File: config.mk
export PLATFORM = ihp-sg13g2
export DESIGN_NAME = if_fetch_unit_flat
export DESIGN_NICKNAME = d
export VERILOG_FILES = /design/src/rtl/if_fetch_unit_if.sv /design/src/rtl/if_fetch_unit.sv /design/src/flat_wrapper.sv
export SDC_FILE = /design/constraint.sdc
export NUM_CORES = 1
export LEC_CHECK = 0
export BUFFER_PORTS_ARGS = -buffer_cell sg13g2_buf_2
export CAP_MARGIN = 20
export CORE_AREA = 18 18 221 224
export DETAILED_ROUTE_END_ITERATION = 10
export DIE_AREA = 0 0 239 242
export PLACE_DENSITY = 0.72
export SETUP_SLACK_MARGIN = 0.02
export SLEW_MARGIN = 10
export SYNTH_ARGS = -nofsm -noshare
export SYNTH_HDL_FRONTEND = slang
export SYNTH_SLANG_ARGS = --single-unit
File: constraint.sdc
create_clock -name clk -period 2.1 [get_ports clk]
set_clock_uncertainty 0.2 [all_clocks]
set_input_delay 0.105 -clock clk [delete_from_list [all_inputs] [get_ports clk]]
set_output_delay 0.105 -clock clk [all_outputs]
set_load 0.05 [all_outputs]
File: src/rtl/if_fetch_unit_if.sv
// Instruction-memory request/acknowledge bus between the fetch unit and imem.
interface if_fetch_unit_if;
  logic        req;
  logic [31:0] addr;
  logic        ack;
  logic [31:0] rdata;

  // Fetch unit side
  modport master (
    output req,
    output addr,
    input  ack,
    input  rdata
  );

  // Instruction memory side
  modport slave (
    input  req,
    input  addr,
    output ack,
    output rdata
  );
endinterface

File: src/rtl/if_fetch_unit.sv
// Instruction-fetch stage: owns the PC, talks to imem over a req/ack bus and
// produces pc/instructions/xiaoc for the IF/ID register. Honours the ID
// load-use stall and branch/jump redirects resolved in ID.
module if_fetch_unit #(
  parameter logic [31:0] RESET_PC = 32'h0000_3000
) (
  input  logic                   clk,
  input  logic                   rst,
  input  logic                   loaduse,
  input  logic                   br_taken,
  input  logic [31:0]            br_target,
  input  logic                   jmp_en,
  input  logic [31:0]            jmp_target,
  if_fetch_unit_if.master        imem,
  output logic [31:0]            pc,
  output logic [31:0]            instructions,
  output logic                   xiaoc
);

  typedef enum logic [1:0] {StFetch, StWait, StDrop, StHold} state_e;

  state_e      state_q;
  logic [31:0] pc_f_q;       // address of the next instruction to fetch
  logic [31:0] drop_addr_q;  // address of the in-flight wrong-path request
  logic [31:0] hold_pc_q;    // word captured while ID was stalled
  logic [31:0] hold_instr_q;

  logic        redir;
  logic [31:0] target;

  // Redirect decode; jumps win over branches, nothing redirects during a stall
  always_comb begin
    redir  = (jmp_en | br_taken) & ~loaduse;
    target = jmp_en ? jmp_target : br_target;
  end

  // Bus drive: no request during reset or while a stalled word is buffered
  always_comb begin
    imem.req  = ~rst & (state_q != StHold);
    imem.addr = (state_q == StDrop) ? drop_addr_q : pc_f_q;
  end

  // Fetch state machine with registered IF/ID outputs
  always_ff @(posedge clk) begin
    if (rst) begin
      state_q      <= StFetch;
      pc_f_q       <= RESET_PC;
      drop_addr_q  <= 32'h0;
      hold_pc_q    <= 32'h0;
      hold_instr_q <= 32'h0;
      pc           <= 32'h0;
      instructions <= 32'h0;
      xiaoc        <= 1'b1;
    end else begin
      unique case (state_q)
        StFetch, StWait: begin
          if (loaduse) begin
            // IF outputs frozen; park an arriving word until the stall lifts
            if (imem.ack) begin
              hold_pc_q    <= pc_f_q;
              hold_instr_q <= imem.rdata;
              pc_f_q       <= pc_f_q + 32'd4;
              state_q      <= StHold;
            end
          end else if (redir) begin
            pc_f_q <= target;
            xiaoc  <= 1'b1;
            if (imem.ack) begin
              state_q <= StFetch;
            end else begin
              // The outstanding request must complete before the new fetch
              drop_addr_q <= pc_f_q;
              state_q     <= StDrop;
            end
          end else if (imem.ack) begin
            pc           <= pc_f_q;
            instructions <= imem.rdata;
            xiaoc        <= 1'b0;
            pc_f_q       <= pc_f_q + 32'd4;
            state_q      <= StFetch;
          end else begin
            xiaoc   <= 1'b1;
            state_q <= StWait;
          end
        end
        StDrop: begin
          xiaoc <= 1'b1;
          if (redir) begin
            pc_f_q <= target;
          end
          if (imem.ack) begin
            state_q <= StFetch;
          end
        end
        StHold: begin
          if (!loaduse) begin
            if (redir) begin
              pc_f_q <= target;
              xiaoc  <= 1'b1;
            end else begin
              pc           <= hold_pc_q;
              instructions <= hold_instr_q;
              xiaoc        <= 1'b0;
            end
            state_q <= StFetch;
          end
        end
        default: state_q <= StFetch;
      endcase
    end
  end

endmodule

File: src/flat_wrapper.sv
// flat-port wrapper written by rule: the top's interface ports become plain ports
module if_fetch_unit_flat 
#(
  parameter logic [31:0] RESET_PC = 32'h0000_3000
)
  (clk, rst, loaduse, br_taken, br_target, jmp_en, jmp_target, pc, instructions, xiaoc, imem_req, imem_addr, imem_ack, imem_rdata);
  if_fetch_unit_if imem_i ();
  input  logic clk;
  input  logic rst;
  input  logic loaduse;
  input  logic br_taken;
  input  logic [31:0] br_target;
  input  logic jmp_en;
  input  logic [31:0] jmp_target;
  output logic [31:0] pc;
  output logic [31:0] instructions;
  output logic xiaoc;
  output wire logic [$bits(imem_i.req)-1:0] imem_req;
  output wire logic [$bits(imem_i.addr)-1:0] imem_addr;
  input wire logic [$bits(imem_i.ack)-1:0] imem_ack;
  input wire logic [$bits(imem_i.rdata)-1:0] imem_rdata;
  assign imem_req = imem_i.req;
  assign imem_addr = imem_i.addr;
  assign imem_i.ack = imem_ack;
  assign imem_i.rdata = imem_rdata;
  if_fetch_unit #(.RESET_PC(RESET_PC)) u_core (.clk(clk), .rst(rst), .loaduse(loaduse), .br_taken(br_taken), .br_target(br_target), .jmp_en(jmp_en), .jmp_target(jmp_target), .imem(imem_i), .pc(pc), .instructions(instructions), .xiaoc(xiaoc));
endmodule
File: ihp-sg13g2_excerpts/config.mk
# Excerpt of ihp-sg13g2/config.mk
# The design's config.mk overrides what is set with ?=.
export DONT_USE_CELLS += \
sg13g2_lgcp_1 \
sg13g2_sighold \
sg13g2_slgcp_1 \
sg13g2_dfrbp_2
export IO_PLACER_V ?= Metal2
export IO_PLACER_H ?= Metal3
export MIN_ROUTING_LAYER    ?= Metal2
export MAX_ROUTING_LAYER    ?= Metal5
File: ihp-sg13g2_excerpts/tech.lef
# Excerpt of ihp-sg13g2/lef/sg13g2_tech.lef
LAYER Metal1
  TYPE ROUTING ;
  DIRECTION HORIZONTAL ;
  PITCH 0.42 ;
  WIDTH 0.16 ;
END Metal1
LAYER Metal2
  TYPE ROUTING ;
  DIRECTION VERTICAL ;
  PITCH 0.48 ;
  WIDTH 0.20 ;
END Metal2
LAYER Metal3
  TYPE ROUTING ;
  DIRECTION HORIZONTAL ;
  PITCH 0.42 ;
  WIDTH 0.20 ;
END Metal3
LAYER Metal4
  TYPE ROUTING ;
  DIRECTION VERTICAL ;
  PITCH 0.48 ;
  WIDTH 0.20 ;
END Metal4
LAYER Metal5
  TYPE ROUTING ;
  DIRECTION HORIZONTAL ;
  PITCH 0.42 ;
  WIDTH 0.20 ;
END Metal5
# Excerpt of ihp-sg13g2/lef/sg13g2_stdcell.lef
SITE CoreSite
  CLASS CORE ;
  SIZE 0.48 BY 3.78 ;
END CoreSite
File: ihp-sg13g2_excerpts/setRC.tcl
# Excerpt of ihp-sg13g2/setRC.tcl
# Resistance in kohm and capacitance in pF, per um of wire. Final timing uses extracted values instead.
set_layer_rc -layer Metal2 -resistance 2.53519E-03 -capacitance 1.69121E-04
set_layer_rc -layer Metal3 -resistance 1.54329E-03 -capacitance 1.82832E-04
set_layer_rc -layer Metal4 -resistance 6.31424E-04 -capacitance 1.66454E-04
set_layer_rc -layer Metal5 -resistance 6.84051E-04 -capacitance 8.57431E-05
set_wire_rc -signal -resistance 2.07259E-03 -capacitance 1.73072E-04
set_wire_rc -clock -resistance 2.48603E-03 -capacitance 1.44812E-04
File: ihp-sg13g2_excerpts/cells.lib
/* Parts of the Liberty data used for synthesis and timing (excerpt, values as in the source).
   Cells: for some kinds of gate, the type with the most instances after synthesis. It also covers
   part of the worst setup path after layout. Some of that path's arcs have their delay table, in
   full. Of an arc's conditions, only those that set its delay on the path are kept. Other cells,
   attributes and tables are omitted. */
/* ihp-sg13g2/lib/sg13g2_stdcell_typ_1p20V_25C.lib */
library (sg13g2_stdcell_typ_1p20V_25C) {
  delay_model : table_lookup;
  capacitive_load_unit (1,pf);
  leakage_power_unit : "1pW";
  time_unit : "1ns";
  voltage_unit : "1V";
  nom_temperature : 25;
  nom_voltage : 1.2;
  operating_conditions (sg13g2_stdcell_typ_1p20V_25C) {
    process : 1;
    temperature : 25;
    voltage : 1.2;
  }
  lu_table_template (TIMING_DELAY_7x7ds1) {
    variable_1 : input_net_transition;
    variable_2 : total_output_net_capacitance;
  }
  cell (sg13g2_a21oi_1) {
    area : 9.072;
    pin (Y) {
      direction : "output";
      function : "!((A1*A2)+B1)";
      max_capacitance : 0.3;
      timing () {
        related_pin : "B1";
        timing_sense : negative_unate;
        timing_type : combinational;
        when : "(A1 * !A2)";
        cell_rise (TIMING_DELAY_7x7ds1) {
          index_1 ("0.0186, 0.0966, 0.174, 0.3294, 0.6408, 1.263, 2.5074");
          index_2 ("0.001, 0.0234, 0.039, 0.0648, 0.108, 0.18, 0.3");
          values ( \
            "0.0442518, 0.177882, 0.26846, 0.41776, 0.667508, 1.08338, 1.7764", \
            "0.0714742, 0.213119, 0.303945, 0.453705, 0.703854, 1.11994, 1.81422", \
            "0.0880628, 0.246723, 0.338496, 0.488213, 0.738568, 1.15557, 1.84807", \
            "0.110441, 0.306734, 0.407092, 0.56081, 0.811394, 1.22783, 1.92065", \
            "0.141166, 0.397947, 0.520893, 0.695059, 0.958079, 1.3774, 2.0701", \
            "0.181362, 0.523613, 0.681658, 0.900786, 1.2082, 1.66193, 2.36418", \
            "0.233712, 0.687653, 0.901985, 1.1898, 1.58521, 2.13159, 2.91669" \
          );
        }
      }
    }
    pin (A1) {
      direction : "input";
      capacitance : 0.00301392;
      rise_capacitance : 0.00298592;
      fall_capacitance : 0.00304192;
    }
    pin (A2) {
      direction : "input";
      capacitance : 0.00304949;
      rise_capacitance : 0.00309582;
      fall_capacitance : 0.00300316;
    }
    pin (B1) {
      direction : "input";
      capacitance : 0.00287829;
      rise_capacitance : 0.0029488;
      fall_capacitance : 0.00280779;
    }
  }
  cell (sg13g2_buf_2) {
    area : 9.072;
    pin (X) {
      direction : "output";
      function : "A";
      max_capacitance : 0.6;
      timing () {
        related_pin : "A";
        timing_sense : positive_unate;
        timing_type : combinational;
        cell_rise (TIMING_DELAY_7x7ds1) {
          index_1 ("0.0186, 0.0966, 0.174, 0.3294, 0.6408, 1.263, 2.5074");
          index_2 ("0.001, 0.0468, 0.078, 0.1296, 0.216, 0.36, 0.6");
          values ( \
            "0.0560683, 0.126202, 0.169967, 0.241918, 0.362315, 0.562233, 0.895548", \
            "0.0935084, 0.164723, 0.20844, 0.280341, 0.400506, 0.601202, 0.934418", \
            "0.117733, 0.190429, 0.234213, 0.306203, 0.42641, 0.626761, 0.960431", \
            "0.152792, 0.229717, 0.272788, 0.344359, 0.46425, 0.664215, 0.997503", \
            "0.200937, 0.287749, 0.330368, 0.401223, 0.520785, 0.719891, 1.05289", \
            "0.26609, 0.368462, 0.411913, 0.48229, 0.601108, 0.800279, 1.13212", \
            "0.354724, 0.48041, 0.528316, 0.600564, 0.719995, 0.917843, 1.24889" \
          );
        }
      }
    }
    pin (A) {
      direction : "input";
      capacitance : 0.00261926;
      rise_capacitance : 0.002663;
      fall_capacitance : 0.00257552;
    }
  }
  cell (sg13g2_dfrbpq_1) {
    area : 48.9888;
    cell_leakage_power : 510.516;
    pin (Q) {
      direction : "output";
      function : "IQ";
      max_capacitance : 0.3;
    }
    pin (CLK) {
      direction : "input";
      capacitance : 0.00276968;
      rise_capacitance : 0.00296935;
      fall_capacitance : 0.00253673;
    }
    pin (D) {
      direction : "input";
      capacitance : 0.00141962;
      rise_capacitance : 0.00140953;
      fall_capacitance : 0.00142972;
    }
    pin (RESET_B) {
      direction : "input";
      capacitance : 0.00508666;
      rise_capacitance : 0.00509659;
      fall_capacitance : 0.00507838;
    }
    ff (IQ,IQN) {
      clear : "RESET_B'";
      clocked_on : "CLK";
      next_state : "D";
    }
  }
  cell (sg13g2_nand2_1) {
    area : 7.2576;
    cell_leakage_power : 81.2456;
    pin (Y) {
      direction : "output";
      function : "!(A*B)";
      max_capacitance : 0.3;
    }
    pin (A) {
      direction : "input";
      capacitance : 0.00288593;
      rise_capacitance : 0.00292764;
      fall_capacitance : 0.00284422;
    }
    pin (B) {
      direction : "input";
      capacitance : 0.00297812;
      rise_capacitance : 0.00309603;
      fall_capacitance : 0.0028602;
    }
  }
  cell (sg13g2_nor2_1) {
    area : 7.2576;
    cell_leakage_power : 82.9235;
    pin (Y) {
      direction : "output";
      function : "!(A+B)";
      max_capacitance : 0.3;
    }
    pin (A) {
      direction : "input";
      capacitance : 0.00304068;
      rise_capacitance : 0.00301218;
      fall_capacitance : 0.00306918;
    }
    pin (B) {
      direction : "input";
      capacitance : 0.00291906;
      rise_capacitance : 0.00299277;
      fall_capacitance : 0.00284534;
    }
  }
}
Cells and area after synthesis, for the excerpt's cell types
Cells by type: nand2_1 (count 209, total area 1516.8 um2); dfrbpq_1 (count 195, total area 9552.8 um2); nor2_1 (count 153, total area 1110.4 um2); a21oi_1 (count 130, total area 1179.4 um2); buf_2 (count 41, total area 372.0 um2); other types (35) (count 404, total area 5276.2 um2); all cells (count 1132, total area 19007.6 um2).

Slew, load and delay along the final worst setup path
With extracted wires. A load is pins plus wire; the timer also models wire resistance, so a delay can differ from the table's value at that load.

Path type: input port to flip-flop. Input arrival: 0.1050 ns.

Arcs: dlygate4sd3_1 (arc A->X, edges fall->fall, wire delay to the input 0.0001 ns, input transition 0.0001 ns, load 0.0084 pF, cell delay 0.3743 ns, arrival at the output 0.4794 ns); buf_2 (arc A->X, edges fall->fall, wire delay to the input 0.0002 ns, input transition 0.0520 ns, load 0.0108 pF, cell delay 0.0898 ns, arrival at the output 0.5693 ns); nor2_2 (arc B->Y, edges fall->rise, wire delay to the input 0.0001 ns, input transition 0.0299 ns, load 0.0188 pF, cell delay 0.0896 ns, arrival at the output 0.6590 ns); or2_1 (arc B->X, edges rise->rise, wire delay to the input 0.0002 ns, input transition 0.0955 ns, load 0.0408 pF, cell delay 0.2005 ns, arrival at the output 0.8597 ns); buf_1 (arc A->X, edges rise->rise, wire delay to the input 0.0004 ns, input transition 0.1704 ns, load 0.0426 pF, cell delay 0.2229 ns, arrival at the output 1.0831 ns); buf_1 (arc A->X, edges rise->rise, wire delay to the input 0.0001 ns, input transition 0.1790 ns, load 0.0370 pF, cell delay 0.2093 ns, arrival at the output 1.2924 ns); buf_2 (arc A->X, edges rise->rise, wire delay to the input 0.0008 ns, input transition 0.1566 ns, load 0.0381 pF, cell delay 0.1707 ns, arrival at the output 1.4639 ns); o21ai_1 (arc A1->Y, edges rise->fall, wire delay to the input 0.0004 ns, input transition 0.0887 ns, load 0.0030 pF, cell delay 0.0796 ns, arrival at the output 1.5439 ns); dlygate4sd3_1 (arc A->X, edges fall->fall, wire delay to the input 0.0000 ns, input transition 0.0452 ns, load 0.0054 pF, cell delay 0.3890 ns, arrival at the output 1.9329 ns); a21oi_1 (arc B1->Y, edges fall->rise, wire delay to the input 0.0001 ns, input transition 0.0435 ns, load 0.0027 pF, cell delay 0.0632 ns, arrival at the output 1.9962 ns).

Arrival: 1.9962 ns. Required time: 2.1515 ns. Setup slack: 0.1553 ns.

==> impl_metrics.toml <==
[sta]
hold_violations = 0
tns_ns = 0
period_needed_ns = 1.94
setup_violations = 0
fanout_violations = 1
tightest_slew_ns = 0.390
clock.fmax_mhz = 514
slew_viol_final = 0
slew_headroom_pct = 84.5
rsz0062_at_grt = "false"
fin_crit_sh_pct = 92.6

[run_status]
outcome = "finished with violations"
violations = "max-fanout violations"

[cts]
cts_buffer_depth = 3
numCtsBuffers = 49
clock_sinks = 195
insertion_delay_ns = 0.38
clk_pin_slew_ns = 0.03
ctsRootBufferMaster = "buf_8"
postCtsSetupRepairBufs = 0
cts_tree = "built"
cts_max_level = 5

[floorplanning]
tap_cells = 0
io_pins = 200
std_cell_rows = 54
coreArea_um2 = 41300
die-width_um = 239
initial_core_util_pct = 46.0
die_h_um = 242
dieArea_um2 = 57800

[run]
drv_cap = 0

[synthesis]
ys_ff_latch = 195
syn_area_um2 = 19000
avgSynthCellArea_um2 = 16.8
syn_inst = 1132
yosys_warnings = 1
ys_types = 40
synth-main-ff-cell = "dfrbpq_1"
ys_seq_area_share_pct = 50.3

[drt]
num_vias = 9354
wl_metal3_um = 18600
wl_metal4_um = 1190
dr.first_iter.drc_count = 562
dr.pass1.iters = 5
drc_errors = 0
drt-total-wl_um = 42400
wl_per_cell_um = 24.9
wl_metal2_um = 22600
postRouteAntennaNets = 0
avgViaCountPerCell = 5.49

[placement]
dp.cells = 1543
dpl_cell_area_um2 = 21900
port-buffer-count = 199
place_hpwl_um = 31700
routabilityCongestion = 0.560

[global_routing]
grtUsageTotal_pct = 9.68
antenna_found_initial = 0
grt-ovfl-total = 0
grt_pass1_wl_um = 66000
grt_max_degree = 17
grt_pass1_vias = 9642

[layout]
finalNonFillerCells = 1704
fin_area_um2 = 25200
antennaDiodeCount = 0
nNetsFinal = 1805
final_util_pct = 61.0
drive_gt1_share_pct = 16.0
final_common_cell = "nand2_1"
areaGrowthSynthToFinish_pct = 32.8
layout_common_cells = "nand2_1, buf_2, dfrbpq_1, tiehi, nor2_1"

[setup_path]
worstPathRequired_ns = 2.15
critPathMaxFanout = 8
path_class = "in2reg"
worst_setup_path_start_kind = "primary input"
setup.worst_path.end_class = "register"
arrival_ns = 2.00

[power_and_ir_drop]
vdd_drop_max_mv = 7.71
finalPower_mw = 9.77
p_per_area_nw_per_um2 = 387
leakagePower_nw = 1180

[worst_hold_path]
hold_class = "in2reg"
-- power by group --
| group | switching, mW | total [mW] | internal (mW) |
|---|---|---|---|
| clock | 1.14 | 3.41 | 2.27 |
| combinational | 0.583 | 1.05 | 0.469 |
| sequential | 0.0854 | 5.31 | 5.22 |
-- registers in the layout, summed over array words and instances, names as in the netlist --
name,cells
u_core.drop_addr_q,32
u_core.hold_instr_q,32
u_core.hold_pc_q,32
u_core.instructions,32
u_core.pc,32
u_core.pc_f_q,32
u_core.state_q,2
u_core.xiaoc,1
-- synthesized netlist by cell type (3+ instances only) --
cell,number,area (um2)
nand2_1,209,1520
dfrbpq_1,195,9550
nor2_1,153,1110
a21oi_1,130,1180
mux2_1,116,2100
nor3_1,77,699
buf_1,54,392
buf_2,41,372
o21ai_1,22,200
xnor2_1,14,203
buf_4,12,174
nand4_1,12,131
xor2_1,12,174
nor2b_1,10,90.7
nand3_1,9,81.6
buf_8,8,189
nor4_1,8,87.1
a21o_1,5,63.5
inv_1,5,27.2
and4_1,4,58.1
buf_16,4,181
and3_1,3,38.1
nor4_2,3,65.3
or3_1,3,38.1
-- path summary, 6_finish.rpt --
check,start,to,slack [ns],cells after the start
hold reg to reg,u_core.hold_pc_q[10],u_core.hold_pc_q[10],0.10,2
hold / removal,jmp_en,u_core.pc_f_q[31],0.05,5
setup reg to reg,u_core.pc_f_q[5],u_core.pc_f_q[13],0.16,6
setup / recovery,br_taken,u_core.pc_f_q[20],0.16,10
-- worst max-delay path: stages --
cell and delay [ns]:
dlygate4sd3_1 0.37, buf_2 0.09, nor2_2 0.09, or2_1 0.20
buf_1 0.22, buf_1 0.21, buf_2 0.17, o21ai_1 0.08
dlygate4sd3_1 0.39, a21oi_1 0.06
-- cell families after synthesis --
family,count (synthesis),synth area share [%]
XOR/XNOR,26,1.99
flip-flops,195,50.3
AO/OA/AOI/OAI,160,7.80
buffers and inverters,124,7.03
multiplexers,117,11.2
other,1,0.0382
AND/OR/NAND/NOR,509,21.7
-- area by class of cell --
type                            instances  area, um2
Sequential cell                       195       9550
Clock inverter                          3       16.3
Fill cell                            2106      16100
Multi-Input combinational cell        812       8120
Inverter                                5       27.2
Tie cell                              195       1420
Timing Repair Buffer                  445       4610
Clock buffer                           49       1500
-- layer usage --
metal   global-route usage, %  vias to the layer above  part of all wire, %
Metal5                      0                        -                    0
Metal4                 0.0835                        0                  2.8
Metal3                   15.0                      203                   44
Metal2                   24.7                     4265                   53
Metal1                      -                     4886                    -
-- repair_timing --
| action | in CTS | in global routing |
|---|---|---|
| endpoints found under the setup margin | 0 | 27 |
| endpoints found under the hold margin | 124 | 0 |
| gates resized for setup | 0 | 2 |
| hold buffers | 109 | 0 |
-- per-stage QoR --
stage               setup WS, ns  hold WS, ns
floorplan                  0.627       0.0108
global placement           0.399       0.0850
detailed placement         0.361       0.0896
CTS                       0.0492       0.0497
global route              0.0285       0.0711
finish                     0.155       0.0543
Power figures use the tool's default switching activity.
